`config.mk`:
```
export PLATFORM = ihp-sg13g2
export DESIGN_NAME = pov_reg_spi_sched_flat
export DESIGN_NICKNAME = d
export VERILOG_FILES = /design/src/rtl/pov_reg_spi_sched_if.sv /design/src/rtl/pov_reg_spi_sched.sv /design/src/flat_wrapper.sv
export SDC_FILE = /design/constraint.sdc
export NUM_CORES = 1
export LEC_CHECK = 0
export ABC_AREA = 1
export BUFFER_PORTS_ARGS = -buffer_cell sg13g2_buf_4
export CORE_UTILIZATION = 33
export CTS_CLUSTER_DIAMETER = 200
export DETAILED_ROUTE_END_ITERATION = 12
export MAX_ROUTING_LAYER = Metal4
export PLACE_DENSITY = 0.61
export SYNTH_ARGS = -nofsm -noshare
export SYNTH_HDL_FRONTEND = slang
export SYNTH_SLANG_ARGS = --single-unit
```
`constraint.sdc`:
```
create_clock -name clk -period 2 [get_ports clk]
set_clock_uncertainty 0.05 [all_clocks]
set_input_delay 0.4 -clock clk [delete_from_list [all_inputs] [get_ports clk]]
set_output_delay 0.4 -clock clk [all_outputs]
set_load 0.03 [all_outputs]
```
`src/rtl/pov_reg_spi_sched_if.sv`:
```
`timescale 1ns/1ps
// Requester-side bundle for pov_reg_spi_sched: two level-request channels in,
// two SPI ports plus busy/ack status out.
interface pov_reg_spi_sched_if #(
  parameter int POV_BITS = 74,
  parameter int REG_BITS = 14
) ();
  logic                vblank;
  logic                pov_req;
  logic [POV_BITS-1:0] pov_data;
  logic                pov_ack;
  logic                reg_req;
  logic [REG_BITS-1:0] reg_data;
  logic                reg_ack;
  logic                pov_sclk;
  logic                pov_mosi;
  logic                pov_ss_n;
  logic                reg_sclk;
  logic                reg_mosi;
  logic                reg_ss_n;
  logic                busy;

  modport master (
    output vblank, pov_req, pov_data, reg_req, reg_data,
    input  pov_ack, reg_ack, pov_sclk, pov_mosi, pov_ss_n,
           reg_sclk, reg_mosi, reg_ss_n, busy
  );

  modport slave (
    input  vblank, pov_req, pov_data, reg_req, reg_data,
    output pov_ack, reg_ack, pov_sclk, pov_mosi, pov_ss_n,
           reg_sclk, reg_mosi, reg_ss_n, busy
  );
endinterface

```
`src/rtl/pov_reg_spi_sched.sv`:
```
`timescale 1ns/1ps
// Shared SPI shift engine that serialises POV and register updates onto two
// SPI ports, one frame at a time, with round-robin arbitration and vblank gating.
module pov_reg_spi_sched #(
  parameter int POV_BITS    = 74,
  parameter int REG_BITS    = 14,
  parameter int HALF_DIV    = 2,
  parameter int VBLANK_SYNC = 1
) (
  input logic                 clk,
  input logic                 rst_n,
  pov_reg_spi_sched_if.slave  bus
);

  localparam int MAX_BITS = (POV_BITS > REG_BITS) ? POV_BITS : REG_BITS;
  localparam int BIT_W    = $clog2(MAX_BITS + 1);
  localparam int DIV_W    = (HALF_DIV > 1) ? $clog2(HALF_DIV) : 1;

  typedef enum logic [2:0] {
    S_IDLE,
    S_SETUP,
    S_HIGH,
    S_LOW,
    S_HOLD,
    S_GAP
  } state_t;

  state_t              r_state;
  state_t              w_nextState;
  logic [DIV_W-1:0]    r_divCnt;
  logic [BIT_W-1:0]    r_bitCnt;
  logic [MAX_BITS-1:0] r_shift;
  logic [MAX_BITS-1:0] w_nextShift;
  logic [MAX_BITS-1:0] w_povAligned;
  logic [MAX_BITS-1:0] w_regAligned;
  logic                r_selPov;
  logic                w_nextSelPov;
  logic                r_lastPov;
  logic                w_divDone;
  logic                w_lastBit;
  logic                w_eligible;
  logic                w_grant;
  logic                w_grantPov;

  logic r_povSclk, r_povMosi, r_povSsN, r_regSclk, r_regMosi, r_regSsN;
  logic r_povAck, r_regAck, r_busy;
  logic w_povSclkNxt, w_povMosiNxt, w_povSsNNxt;
  logic w_regSclkNxt, w_regMosiNxt, w_regSsNNxt;
  logic w_povAckNxt, w_regAckNxt, w_busyNxt;
  logic w_sclkNxt, w_ssActNxt, w_mosiNxt;

  assign w_divDone  = (r_divCnt == DIV_W'(HALF_DIV - 1));
  assign w_lastBit  = r_selPov ? (r_bitCnt == BIT_W'(POV_BITS - 1))
                               : (r_bitCnt == BIT_W'(REG_BITS - 1));
  assign w_eligible = (bus.pov_req | bus.reg_req) & (bus.vblank | (VBLANK_SYNC == 0));
  assign w_grant    = (r_state == S_IDLE) & w_eligible;
  // On a tie the port that did not win last time goes next.
  assign w_grantPov = bus.pov_req & (~bus.reg_req | ~r_lastPov);

  // Payloads are left-aligned so the MSB of either frame sits at the top bit.
  assign w_povAligned = MAX_BITS'(bus.pov_data) << (MAX_BITS - POV_BITS);
  assign w_regAligned = MAX_BITS'(bus.reg_data) << (MAX_BITS - REG_BITS);

  always_ff @(posedge clk or negedge rst_n) begin
    if (!rst_n) begin
      r_state <= S_IDLE;
    end else begin
      r_state <= w_nextState;
    end
  end

  always_comb begin
    w_nextState = r_state;
    case (r_state)
      S_IDLE:  if (w_grant)   w_nextState = S_SETUP;
      S_SETUP: if (w_divDone) w_nextState = S_HIGH;
      S_HIGH:  if (w_divDone) w_nextState = w_lastBit ? S_HOLD : S_LOW;
      S_LOW:   if (w_divDone) w_nextState = S_HIGH;
      S_HOLD:  if (w_divDone) w_nextState = S_GAP;
      S_GAP:   if (w_divDone) w_nextState = S_IDLE;
      default: w_nextState = S_IDLE;
    endcase
  end

  always_comb begin
    w_nextShift  = r_shift;
    w_nextSelPov = r_selPov;
    if (w_grant) begin
      w_nextSelPov = w_grantPov;
      w_nextShift  = w_grantPov ? w_povAligned : w_regAligned;
    end else if ((r_state == S_HIGH) && (w_nextState == S_LOW)) begin
      w_nextShift = r_shift << 1;
    end
  end

  // Outputs are decoded from the upcoming state and registered on the same
  // edge as the state, so the pins always match the current state.
  always_comb begin
    w_sclkNxt    = (w_nextState == S_HIGH);
    w_ssActNxt   = (w_nextState == S_SETUP) || (w_nextState == S_HIGH) ||
                   (w_nextState == S_LOW)   || (w_nextState == S_HOLD);
    w_mosiNxt    = ((w_nextState == S_SETUP) || (w_nextState == S_HIGH) ||
                    (w_nextState == S_LOW)) & w_nextShift[MAX_BITS-1];
    w_povSclkNxt = w_nextSelPov & w_sclkNxt;
    w_povMosiNxt = w_nextSelPov & w_mosiNxt;
    w_povSsNNxt  = ~(w_nextSelPov & w_ssActNxt);
    w_regSclkNxt = ~w_nextSelPov & w_sclkNxt;
    w_regMosiNxt = ~w_nextSelPov & w_mosiNxt;
    w_regSsNNxt  = ~(~w_nextSelPov & w_ssActNxt);
    w_povAckNxt  = w_grant & w_grantPov;
    w_regAckNxt  = w_grant & ~w_grantPov;
    w_busyNxt    = (w_nextState != S_IDLE);
  end

  always_ff @(posedge clk or negedge rst_n) begin
    if (!rst_n) begin
      r_divCnt  <= '0;
      r_bitCnt  <= '0;
      r_shift   <= '0;
      r_selPov  <= 1'b0;
      r_lastPov <= 1'b0;
    end else begin
      r_divCnt <= ((r_state == S_IDLE) || w_divDone) ? '0 : r_divCnt + DIV_W'(1);
      if (w_grant) begin
        r_bitCnt  <= '0;
        r_lastPov <= w_grantPov;
      end else if ((r_state == S_HIGH) && w_divDone) begin
        r_bitCnt <= r_bitCnt + BIT_W'(1);
      end
      r_shift  <= w_nextShift;
      r_selPov <= w_nextSelPov;
    end
  end

  always_ff @(posedge clk or negedge rst_n) begin
    if (!rst_n) begin
      r_povSclk <= 1'b0;
      r_povMosi <= 1'b0;
      r_povSsN  <= 1'b1;
      r_regSclk <= 1'b0;
      r_regMosi <= 1'b0;
      r_regSsN  <= 1'b1;
      r_povAck  <= 1'b0;
      r_regAck  <= 1'b0;
      r_busy    <= 1'b0;
    end else begin
      r_povSclk <= w_povSclkNxt;
      r_povMosi <= w_povMosiNxt;
      r_povSsN  <= w_povSsNNxt;
      r_regSclk <= w_regSclkNxt;
      r_regMosi <= w_regMosiNxt;
      r_regSsN  <= w_regSsNNxt;
      r_povAck  <= w_povAckNxt;
      r_regAck  <= w_regAckNxt;
      r_busy    <= w_busyNxt;
    end
  end

  assign bus.pov_sclk = r_povSclk;
  assign bus.pov_mosi = r_povMosi;
  assign bus.pov_ss_n = r_povSsN;
  assign bus.reg_sclk = r_regSclk;
  assign bus.reg_mosi = r_regMosi;
  assign bus.reg_ss_n = r_regSsN;
  assign bus.pov_ack  = r_povAck;
  assign bus.reg_ack  = r_regAck;
  assign bus.busy     = r_busy;

endmodule

```
`src/flat_wrapper.sv`:
```
// flat-port wrapper written by rule: the top's interface ports become plain ports
module pov_reg_spi_sched_flat 
#(
  parameter int POV_BITS    = 74,
  parameter int REG_BITS    = 14,
  parameter int HALF_DIV    = 2,
  parameter int VBLANK_SYNC = 1
)
  (clk, rst_n, bus_vblank, bus_pov_req, bus_pov_data, bus_reg_req, bus_reg_data, bus_pov_ack, bus_reg_ack, bus_pov_sclk, bus_pov_mosi, bus_pov_ss_n, bus_reg_sclk, bus_reg_mosi, bus_reg_ss_n, bus_busy);
  pov_reg_spi_sched_if #(.POV_BITS(POV_BITS), .REG_BITS(REG_BITS)) bus_i ();
  input logic clk;
  input logic rst_n;
  input wire logic [$bits(bus_i.vblank)-1:0] bus_vblank;
  input wire logic [$bits(bus_i.pov_req)-1:0] bus_pov_req;
  input wire logic [$bits(bus_i.pov_data)-1:0] bus_pov_data;
  input wire logic [$bits(bus_i.reg_req)-1:0] bus_reg_req;
  input wire logic [$bits(bus_i.reg_data)-1:0] bus_reg_data;
  output wire logic [$bits(bus_i.pov_ack)-1:0] bus_pov_ack;
  output wire logic [$bits(bus_i.reg_ack)-1:0] bus_reg_ack;
  output wire logic [$bits(bus_i.pov_sclk)-1:0] bus_pov_sclk;
  output wire logic [$bits(bus_i.pov_mosi)-1:0] bus_pov_mosi;
  output wire logic [$bits(bus_i.pov_ss_n)-1:0] bus_pov_ss_n;
  output wire logic [$bits(bus_i.reg_sclk)-1:0] bus_reg_sclk;
  output wire logic [$bits(bus_i.reg_mosi)-1:0] bus_reg_mosi;
  output wire logic [$bits(bus_i.reg_ss_n)-1:0] bus_reg_ss_n;
  output wire logic [$bits(bus_i.busy)-1:0] bus_busy;
  assign bus_i.vblank = bus_vblank;
  assign bus_i.pov_req = bus_pov_req;
  assign bus_i.pov_data = bus_pov_data;
  assign bus_i.reg_req = bus_reg_req;
  assign bus_i.reg_data = bus_reg_data;
  assign bus_pov_ack = bus_i.pov_ack;
  assign bus_reg_ack = bus_i.reg_ack;
  assign bus_pov_sclk = bus_i.pov_sclk;
  assign bus_pov_mosi = bus_i.pov_mosi;
  assign bus_pov_ss_n = bus_i.pov_ss_n;
  assign bus_reg_sclk = bus_i.reg_sclk;
  assign bus_reg_mosi = bus_i.reg_mosi;
  assign bus_reg_ss_n = bus_i.reg_ss_n;
  assign bus_busy = bus_i.busy;
  pov_reg_spi_sched #(.POV_BITS(POV_BITS), .REG_BITS(REG_BITS), .HALF_DIV(HALF_DIV), .VBLANK_SYNC(VBLANK_SYNC)) u_core (.clk(clk), .rst_n(rst_n), .bus(bus_i));
endmodule
```
# After elaboration in Yosys (flattened, before gate mapping)
# Cells that the tools add are included.
# Widths: inputs -> output; s select.
# totals
reg_bits,96
latch_bits,0
ram_bits,0
romBits,0
inputBits,93
output_inout_bits,9
mem_count,0
# op_classes
addsub,2
multipliers,0
n_div,0
magnitude_cmp,0
n_eq_ne,11
n_shift,0
muxes,15
bitwise_logic,20
reduce_logical,11
# ops
cell,n
$mux 74,3
$mux 3,6
$pmux 3 s5,1
$mux 7,2
$and 1x1->1,12
$eq 3x2->1 const B,4
$eq 3x3->1 const B,3
$add 7x1->7 const B,1
$eq 7x4->1 const B,1
$eq 7x7->1 const B,1
$eq 3x1->1 const B,2
$not 1->1,6
$logic_or 1x1->1,4
$reduce_bool 2->1,2
$logic_not 3->1,1
$mux 1,3
$reduce_bool 3->1,1
$logic_and 1x1->1,2
$or 1x1->1,2
$reduce_or 2->1,1
$add 1x1->1 const B,1

# Depth between registers and ports, before layout
# Gate-level depths: netlist of run 1.
# logic_depth
word_depth,11
mapped_depth,13
depth_no_buf,12

# Least setup slack after synthesis of run 1
# OpenSTA, ideal clock, no wires.
# synth_path
path_type,input -> register
from,input bus_pov_req
to,register u_core.r_shift[35]
setup_time_ns,0.128
arrival_time_ns,1.110
setup_slack_ns,0.712
cell_stages,8
path_buffers,2
cell_sequence,inv_1 -> a21oi_1 -> inv_1 -> nor2_2 -> buf_2 -> buf_1 -> a22oi_1 -> o21ai_1
# synth_via
elab_chain_cells,8
# synth_rtl
element,line,source
from (decl),flat_wrapper.sv:14,input wire logic [$bits(bus_i.pov_req)-1:0] bus_pov_req;
$or 1x1->1,pov_reg_spi_sched.sv:55,assign w_eligible = (bus.pov_req | bus.reg_req) & (bus.vblank | (VBLANK_SYNC == 0));
$and 1x1->1,pov_reg_spi_sched.sv:55,
$and 1x1->1,pov_reg_spi_sched.sv:56,assign w_grant = (r_state == S_IDLE) & w_eligible;
$mux 3,pov_reg_spi_sched.sv:75,S_IDLE: if (w_grant) w_nextState = S_SETUP;
$pmux 3 s5,pov_reg_spi_sched.sv:74,case (r_state)
$eq 3x2->1,pov_reg_spi_sched.sv:91,end else if ((r_state == S_HIGH) && (w_nextState == S_LOW)) begin
$logic_and 1x1->1,pov_reg_spi_sched.sv:91,
$reduce_bool 2->1 (no line),--,
to (signal assigned),pov_reg_spi_sched.sv:130,r_shift <= w_nextShift;
to (decl),pov_reg_spi_sched.sv:32,logic [MAX_BITS-1:0] r_shift;
# Parallel ways exist; a longest one is shown, timed or not.
# A chain may end at the register's enable or synchronous reset.

# Worst setup path in the final report of run 1
# layout_path
from,register u_core.r_state[1]
to,register u_core.r_shift[4]
# layout_via
elab_chain_cells,7
# layout_rtl
element,line,source
from (decl),pov_reg_spi_sched.sv:28,state_t r_state;
from (signal assigned),pov_reg_spi_sched.sv:68,r_state <= w_nextState;
$logic_not 3->1,"pov_reg_spi_sched.sv:56, pov_reg_spi_sched.sv:74",
$and 1x1->1,pov_reg_spi_sched.sv:56,
$mux 3,pov_reg_spi_sched.sv:75,
$pmux 3 s5,pov_reg_spi_sched.sv:74,
$eq 3x2->1,pov_reg_spi_sched.sv:91,
$logic_and 1x1->1,pov_reg_spi_sched.sv:91,
$reduce_bool 2->1 (no line),--,
# Parallel ways exist; a longest one is shown, timed or not.

==> results of run 1 <==
==> registers in the layout (all words and copies together), names as in the netlist <==
name and cells:
u_core.bus.reg_ack 1, u_core.r_selPov 1, u_core.bus.reg_mosi 1, u_core.bus.pov_mosi 1, u_core.r_bitCnt 7, u_core.bus.pov_ack 1, u_core.bus.pov_ss_n 1, u_core.r_lastPov 1
u_core.r_state 3, u_core.bus.busy 1, u_core.bus.pov_sclk 1, u_core.r_shift 74, u_core.r_divCnt 1, u_core.bus.reg_ss_n 1, u_core.bus.reg_sclk 1
==> layout make-up <==
type | count | area (µm²)
inverters | 87 | 484
clock buffers | 17 | 749
multi-input cells | 254 | 2360
fillers | 1369 | 13000
repair buffers | 157 | 1880
flip-flops and latches | 96 | 4700
==> critical path: cells and delay by family, from the launching register on <==
| family | cells | cell delay (ns) |
|---|---|---|
| buf+inv | 6 | 0.67 |
| simple gates | 3 | 0.31 |
| flops | 1 | 0.19 |
| compound gates | 2 | 0.16 |
==> logic make-up (layout without fill, tap and decap cells) <==
logic type / after synthesis / count (layout) / synth area share, %
AOI/OAI and AO/OA: 132 / 132 / 17.1
and+or+nand+nor: 122 / 122 / 13.3
DFF: 96 / 96 / 60.6
buffers and inverters: 111 / 261 / 9.07
==> placed cells by master, fill, tap and decap left out, drive strengths merged <==
master / instances
a21o: 1
a21oi: 6
a22oi: 65
and2: 1
buf: 174
dfrbpq: 96
inv: 87
nand2: 64
nand2b: 2
nand3: 13
nand3b: 1
nand4: 9
nor2: 18
nor2b: 4
nor3: 10
o21ai: 60
==> per-stage QoR <==
step,std cells,instance area [µm²],power (µW),util (%),hold slack [ns]
floorplan,461,7770,2590,-,0.227
global placement,593,9420,2730,40.7,0.238
detailed placement,594,9420,2730,40.7,0.241
CTS,611,10200,4500,43.9,0.203
global route,611,10200,4580,43.9,0.204
finish,611,10200,4460,43.9,0.226
==> cells in the mapped netlist (2+ instances only) <==
master and n:
nor2b_1 2, a22oi_1 65, nor2_1 12, nor2_2 6, nand4_1 9, inv_1 83
nor2b_2 2, nand2b_1 2, nor3_1 9, nand2_2 4, buf_2 12, nand3_1 13
dfrbpq_1 96, inv_2 3, a21oi_2 2, o21ai_1 60, nand2_1 60, a21oi_1 4
buf_1 10
==> metal layers <==
metal / wire length (µm) / global-route usage [%]
Metal5: 0 / -
Metal3: 7430 / 10.3
Metal2: 8590 / 15.7
Metal4: 161 / 0.0126
==> where the power goes <==
group,switching (µW),internal [µW],total (µW)
sequential,0,2570,2570
clock,557,1200,1750
combinational,49.0,88.7,138
==> path summary, 6_finish.rpt <==
kind	to	from
min	u_core.r_shift[0]	bus_pov_data[0]
max in group asynchronous	u_core.r_bitCnt[4]	rst_n
max reg2reg	u_core.r_shift[4]	u_core.r_state[1]
min reg2reg	u_core.r_shift[5]	u_core.r_shift[5]
max	u_core.r_shift[4]	u_core.r_state[1]
min in group asynchronous	u_core.r_shift[6]	rst_n
==> flow_metrics.py, run 1 <==
metrics = {
    "die": {
        "rows": 40,
        "dieWidth_um": 188,
        "taps": 0,
        "start_util_pct": 33.5,
        "ios": 102,
        "core_um2": 23200,
        "die_h_um": 188,
        "die_area_um2": 35500,
    },
    "synthesis": {
        "synth_warnings": 1,
        "ys_ff_latch": 96,
        "yosysTopAreaCellShare_pct": 60.6,
        "synth.area.top_cells": "dfrbpq_1 61%, a22oi_1 9.1%, o21ai_1 7.0%, inv_1 5.8%, nand2_1 5.6%",
        "ys_types": 26,
        "synth_area_leader_cell": "dfrbpq_1",
        "ys.flop_type": "dfrbpq_1",
        "synth_area_um2": 7770,
        "syn_inst": 461,
        "syn_area_per_cell_um2": 16.8,
        "synth_nets": 554,
        "synth-seq-area-share_pct": 60.6,
    },
    "sta": {
        "rsz0062_at_grt": "false",
        "final_hold_viol_count": 0,
        "period_minus_slack_ns": 1.52,
        "drv_slew": 0,
        "max_freq_mhz": 659,
        "post-route-period-util_pct": 75.9,
        "worst_slew_pin_slew_ns": 0.236,
        "max-slew-margin-rel_pct": 90.6,
        "setup_viol": 0,
        "fin_setup_tns_ns": 0,
        "drv_fanout": 1,
        "setup_ws_ns": 0.482,
    },
    "outcome": {
        "status": "finished, violations left",
        "violations": "fanout limit",
    },
    "worst_setup_path": {
        "worstPathMaxFanout": 8,
        "cp_slowest_cell": "dfrbpq_1",
        "critical_path.max_stage_delay_ns": 0.19,
        "worst-r2r-setup-slack_ns": 0.48,
        "reg2regPathDepth": 11,
        "cp.required_ns": 2.11,
        "worstPathCellList": "inv_1 -> nor2_2 -> nand3_1 -> inv_1 -> nand2_2 -> inv_2 -> buf_2 -> buf_1 -> buf_1 -> a22oi_1 -> o21ai_1",
        "worstSetupStartpointType": "flip-flop",
        "crit_type": "flip-flop to flip-flop",
        "end_kind": "flip-flop",
        "crit_arrival_ns": 1.63,
    },
    "placement": {
        "pre_cts_ws_ns": 0.354,
        "routabilityCongestion": 0.642,
        "dp_hpwl_mm": 13.0,
        "portBuffers": 101,
    },
    "drt": {
        "wl_per_cell_um": 26.5,
        "dr.pass1.iters": 4,
        "routed_wirelength_mm": 16.2,
        "drc": 0,
        "ant_nets": 0,
        "vias_per_cell": 5.87,
        "vias": 3588,
        "drtIter0Drc": 193,
    },
    "clock_network": {
        "clk_pin_slew_worst_paths_ns": 0.03,
        "clock_path_buffers": 2,
        "post_cts_resize_count": 0,
        "clock_sinks": 96,
        "clock-root-buffer": "buf_8",
        "clk_latency_ns": 0.30,
        "cts_setup_buffers": 0,
        "holdBufCountCts": 0,
        "numCtsBuffers": 17,
        "cts_tree": "done",
        "htree_levels": 4,
    },
    "job": {
        "max_cap_viol_count": 0,
    },
    "power": {
        "power_per_cell_area_nw_per_um2": 438,
        "ir_worst_vdd_mv": 9.15,
        "leakagePower_uw": 0.883,
    },
    "global_route": {
        "grt_pass1_vias": 3931,
        "grt_overflow": 0,
        "grt_max_degree": 17,
        "grt_pass1_wl_mm": 25.6,
        "antenna_found_initial": 0,
        "grt.total_usage_pct": 8.83,
    },
    "cells_and_area": {
        "area_delta_synth_final_pct": 31.0,
        "drive_gt1_share_pct": 22.9,
        "num_antenna_cells": 0,
        "nets": 706,
    },
    "hold_path": {
        "hold_class": "input pin to flip-flop",
        "hold_depth": 3,
    },
}
(Power assumes the default switching activity.)
==> inputs of run 2 (changes only) <==
- PLACE_DENSITY: 0.61 -> 0.63
- clock period: 2 -> 1.2 ns (I/O delays scaled with it)
==> flow_metrics.py, run 2 (synthesis gave the netlist of run 1 again) <==
metrics = {
    "power": {
        "power_switching_share_pct": 13.5,
        "pwr-share-comb_pct": 3.2,
        "p_total_uw": 7440,
        "seqPwrFrac_pct": 57.6,
        "ir_worst_vdd_mv": 8.04,
        "p_int_uw": 6430,
        "leakagePower_uw": 0.834,
        "clkPwrFrac_pct": 39.2,
        "power_per_cell_area_nw_per_um2": 647,
        "p_switching_uw": 1000,
    },
    "sta": {
        "drv_fanout": 1,
        "setup_viol": 2,
        "final_hold_viol_count": 0,
        "period_minus_slack_ns": 1.21,
        "post-route-period-util_pct": 101,
        "rsz0062_at_grt": "true",
        "worst_slew_pin_slew_ns": 0.172,
        "max_freq_mhz": 827,
        "setup_ws_ns": -0.00941,
        "max-slew-margin-rel_pct": 93.2,
        "drv_slew": 0,
        "whs_ns": 0.0662,
    },
    "cells_and_area": {
        "final_cell_mix": "107 x buf_4, 91 x dfrbpq_1, 78 x inv_1, 65 x a22oi_1, 60 x o21ai_1",
        "final_common_cell": "buf_4",
        "area_delta_synth_final_pct": 48.0,
        "num_antenna_cells": 0,
        "fin_cells": 655,
        "top_register": "u_core.r_shift",
        "reg.largest.list": "u_core.r_shift x74, u_core.r_bitCnt x7, u_core.r_state x3",
        "largest_register_ffs": 74,
        "post-route-util_pct": 49.6,
        "drive_gt1_share_pct": 35.9,
        "nets": 750,
    },
    "worst_setup_path": {
        "critical_path.max_stage_delay_ns": 0.19,
        "crit_top_cell": "nand2_2",
        "worstPathMaxFanout": 4,
        "path_buf_inv": 4,
        "cp_slowest_cell": "dfrbpq_2",
        "critPathTopFamily": "simple AND/OR/NAND/NOR gates",
        "end_kind": "flip-flop",
        "worstSetupStartpointType": "flip-flop",
        "worst-r2r-setup-slack_ns": -0.009,
        "crit_type": "flip-flop to flip-flop",
        "cp.required_ns": 1.33,
        "worstPathCellList": "nor2_2 -> nand3_1 -> buf_4 -> a21oi_2 -> inv_4 -> nand2_2 -> buf_2 -> nor2b_2 -> inv_2 -> nand2_2 -> nand2_2 -> nand2_2 -> nor2_2",
        "crit_arrival_ns": 1.34,
    },
    "drt": {
        "vias": 3779,
        "ant_nets": 0,
        "vias_per_cell": 5.77,
        "drc": 0,
        "drtIter0Drc": 182,
        "dr.pass1.iters": 4,
        "routed_wirelength_mm": 17.1,
        "wl_per_cell_um": 26.1,
    },
    "placement": {
        "routabilityCongestion": 0.634,
        "pre_cts_ws_ns": -0.0403,
        "dp_hpwl_mm": 13.0,
        "portBuffers": 101,
        "place_inst": 617,
    },
    "die": {
        "core_um2": 23200,
        "start_util_pct": 33.5,
        "ios": 102,
        "die_area_um2": 35500,
        "taps": 0,
        "dieWidth_um": 188,
        "die_h_um": 188,
        "rows": 40,
    },
    "clock_network": {
        "holdBufCountCts": 0,
        "clock_sinks": 96,
        "htree_levels": 4,
        "numCtsBuffers": 17,
        "clock-root-buffer": "buf_8",
        "clk_pin_slew_worst_paths_ns": 0.03,
        "clk_latency_ns": 0.29,
        "cts_tree": "done",
        "clock_path_buffers": 2,
    },
    "hold_path": {
        "hold_class": "input pin to flip-flop",
    },
    "global_route": {
        "grt_pass1_vias": 4000,
        "grt.total_usage_pct": 8.76,
        "grt_overflow": 0,
        "grt_pass1_wl_mm": 25.7,
        "antenna_found_initial": 0,
        "grt_max_degree": 17,
    },
    "outcome": {
        "violations": "fanout limit, setup timing",
        "status": "finished, violations left",
    },
    "job": {
        "max_cap_viol_count": 0,
    },
}
## run 2: cell types whose count changed in the layout (fill, tap and decap cells not counted), sizes merged
| cell | change |
|---|---|
| buf | +44 |
## run 2: timing repair
item | 4_1_cts | 5_1_grt
endpoints found under the setup margin | 20 | 82
setup buffers | 5 | 19
gates resized for setup | 11 | 79
pin swaps | 7 | 25
## run 2: through the flow
stage	TNS (ns)	cell area, µm²
3_3_place_gp	-0.0523	9970
5_1_grt	-4.18	11500
4_1_cts	-0.107	10800
3_5_place_dp	-0.309	9970
2_1_floorplan	0	7770
6_report	-0.0185	11500
## run 2: final timing paths
path / startpoint / end / cells after the start
max: u_core.r_state[1] / u_core.bus.pov_mosi / 13
min reg2reg: u_core.r_shift[27] / u_core.r_shift[27] / 2
max in group asynchronous: rst_n / u_core.r_shift[7] / 3
min: bus_pov_data[0] / u_core.r_shift[0] / 3
max reg2reg: u_core.r_state[1] / u_core.bus.pov_mosi / 13
min in group asynchronous: rst_n / u_core.r_shift[65] / 1
## run 2: tightest hold or removal path: stages
cell and delay [ns]:
buf_4 0.06, nand2_1 0.03, o21ai_1 0.04
## run 2: power by group through the flow
stage	clock network, µW	registers, µW	logic [µW]
CTS	2970	4280	244
finish	2910	4280	239
floorplan	0	4320	2.42
detailed placement	0	4320	243
global placement	0	4320	241
global route	3090	4280	258
## run 2: area by class of cell
class / count / area, µm²
Timing Repair Buffer: 201 / 3050
Inverter: 87 / 501
Multi-Input combinational cell: 254 / 2480
Fill cell: 1314 / 11700
Clock buffer: 17 / 749
Sequential cell: 96 / 4710
## run 2: routing by layer
layer	up-vias	wire [µm]	share of wire, %	track usage (%)
Metal1	2013	-	-	-
Metal4	0	292	1.7	0
Metal3	56	7390	43	10.4
Metal2	1710	9400	55	15.4
Metal5	-	0	0	-
==> inputs of run 3 (changes only) <==
- GPL_TIMING_DRIVEN: not set -> 0
- PLACE_DENSITY: 0.63 -> not set
- PLACE_DENSITY_LB_ADDON: not set -> 0.25
==> flow_metrics.py, run 3 (synthesis gave the netlist of run 1 again) <==
metrics = {
    "sta": {
        "max-slew-margin-rel_pct": 90.0,
        "final_hold_viol_count": 0,
        "setup_viol": 75,
        "max_freq_mhz": 765,
        "whs_ns": 0.0619,
        "rsz0062_at_grt": "true",
        "drv_slew": 0,
        "period_minus_slack_ns": 1.31,
        "fin_setup_tns_ns": -3.09,
        "setup_ws_ns": -0.108,
        "post-route-period-util_pct": 109,
        "worst_slew_pin_slew_ns": 0.252,
        "drv_fanout": 1,
    },
    "worst_setup_path": {
        "worstSetupStartpointType": "flip-flop",
        "cp.required_ns": 1.33,
        "critical_path.max_stage_delay_ns": 0.19,
        "crit_top_cell": "nand2_2",
        "timing.rr.end": "u_core.bus.pov_mosi",
        "end_kind": "flip-flop",
        "crit_arrival_ns": 1.43,
        "worstPathMaxFanout": 5,
        "worst-r2r-setup-slack_ns": -0.11,
        "cp_slowest_cell": "dfrbpq_2",
        "crit_type": "flip-flop to flip-flop",
        "path_buf_inv": 7,
        "reg2regPathDepth": 15,
        "timing.rr.start": "u_core.r_state[0]",
        "worstPathCellList": "buf_2 -> inv_2 -> nand3_1 -> buf_1 -> inv_2 -> nand2_2 -> nand2_2 -> buf_8 -> buf_8 -> nor2b_2 -> inv_2 -> nand2_2 -> nand2_2 -> nand2_2 -> nor2_2",
        "critPathTopFamily": "simple AND/OR/NAND/NOR gates",
    },
    "drt": {
        "drc": 0,
        "drtIter0Drc": 209,
        "wl_per_cell_um": 27.5,
        "vias": 3878,
        "route.metal4.wl_um": 589,
        "vias_per_cell": 5.81,
        "wl_metal2_mm": 10.0,
        "dr_wl_metal3_mm": 7.75,
        "highest_layer": "Metal4",
        "ant_nets": 0,
        "routed_wirelength_mm": 18.3,
        "dr.pass1.iters": 4,
    },
    "cells_and_area": {
        "top_register": "u_core.r_shift",
        "fin_cells": 667,
        "area_delta_synth_final_pct": 58.2,
        "post-route-util_pct": 53.1,
        "nets": 762,
        "final_area_um2": 12300,
        "final_common_cell": "buf_4",
        "fillers": 1260,
        "multiInputGateArea_um2": 2460,
        "largest_register_ffs": 74,
        "reg.largest.list": "u_core.r_shift x74, u_core.r_bitCnt x7, u_core.r_state x3",
        "seqCellArea_um2": 4720,
        "final_cell_mix": "102 x buf_4, 88 x dfrbpq_1, 75 x inv_1, 65 x a22oi_1, 60 x o21ai_1",
        "num_antenna_cells": 0,
        "drive_gt1_share_pct": 35.5,
    },
    "power": {
        "power_per_cell_area_nw_per_um2": 606,
        "p_int_uw": 6420,
        "seqPwrFrac_pct": 57.5,
        "clkPwrFrac_pct": 39.4,
        "power_switching_share_pct": 13.8,
        "pwr-share-comb_pct": 3.1,
        "p_switching_uw": 1030,
        "leakagePower_uw": 0.811,
        "ir_worst_vdd_mv": 9.47,
    },
    "placement": {
        "portBuffers": 101,
        "routabilityCongestion": 0.628,
        "post_dp_cell_area_um2": 9530,
        "dp_hpwl_mm": 13.5,
        "place_inst": 603,
    },
    "die": {
        "rows": 40,
        "die_h_um": 188,
        "core_um2": 23200,
        "dieWidth_um": 188,
        "taps": 0,
        "die_area_um2": 35500,
        "start_util_pct": 33.5,
        "ios": 102,
    },
    "outcome": {
        "status": "finished, violations left",
        "violations": "fanout limit, setup timing",
    },
    "hold_path": {
        "whs_endpoint": "u_core.r_shift[0]",
        "hold_class": "input pin to flip-flop",
        "hold_depth": 3,
        "min_from": "bus_pov_data[0]",
    },
    "global_route": {
        "grt_pass1_wl_mm": 28.2,
        "grt_overflow": 0,
        "grt_max_degree": 17,
        "grt.total_usage_pct": 9.74,
        "antenna_found_initial": 0,
        "grt_pass1_vias": 4124,
    },
    "clock_network": {
        "clk_latency_ns": 0.30,
        "htree_levels": 4,
        "clock_sinks": 96,
        "cts_tree": "done",
        "numCtsBuffers": 17,
        "clk_pin_slew_worst_paths_ns": 0.03,
        "clock-root-buffer": "buf_8",
        "clock_path_buffers": 2,
    },
    "job": {
        "max_cap_viol_count": 0,
    },
}
==> run 3: changes by cell type in the layout (fill, tap and decap cells not counted), moves of 3 or more <==
cell,change
buf_2,-16
buf_4,-5
buf_16,+20
dfrbpq_2,+3
dfrbpq_1,-3
buf_1,+12
inv_1,-3
==> run 3: power by group through the flow <==
stage                     sequential [µW]  combinational [µW]  clock [µW]
after floorplan                      4320                2.42           0
after global placement               4320                 215           0
after detailed placement             4320                 234           0
after CTS                            4280                 235        3000
after global routing                 4280                 248        3110
final                                4280                 232        2940
==> run 3: final cells by class <==
cell class	instances	share of cell area, %
Sequential cell	96	38.4
Buffer	22	6.17
Timing Repair Buffer	191	25.2
Inverter	87	4.18
Multi-Input combinational cell	254	20.0
Clock buffer	17	6.10
==> run 3: layer usage <==
layer | vias to the layer above | GRT usage [%]
Metal5 | - | -
Metal4 | 0 | 0.151
Metal3 | 86 | 10.9
Metal2 | 1750 | 17.8
Metal1 | 2042 | -
==> run 3: tightest hold or removal path, delay by kind of cell <==
family,cells,cell delay (ns)
buf+inv,1,0.06
compound gates,1,0.04
simple gates,1,0.03
==> run 3: through the flow <==
step / setup slack [ns] / power, µW
6_report: -0.108 / 7450
5_1_grt: -0.200 / 7630
4_1_cts: -0.0670 / 7510
3_5_place_dp: -0.580 / 4550
3_3_place_gp: -0.326 / 4530
2_1_floorplan: 0.0710 / 4320
==> run 3: worst max path at each step <==
stage	start	endpoint	slack, ns	depth (start not counted)
after floorplan	u_core.r_state[2]	u_core.bus.pov_mosi	0.07	12
after global placement	bus_pov_req	u_core.r_shift[53]	-0.33	9
after detailed placement	bus_pov_req	u_core.r_shift[53]	-0.58	11
after CTS	u_core.r_state[0]	u_core.bus.reg_mosi	-0.07	14
after global routing	u_core.r_state[1]	u_core.bus.reg_mosi	-0.20	15
final	u_core.r_state[0]	u_core.bus.pov_mosi	-0.11	15
==> run 3: repair_timing <==
| action | in CTS | in global routing |
|---|---|---|
| gates resized for setup | 115 | 80 |
| setup buffers | 33 | 23 |
| hold buffers | 0 | 0 |
| pin swaps | 13 | 45 |
| gates cloned | 0 | 0 |
| setup endpoints to repair | 83 | 92 |
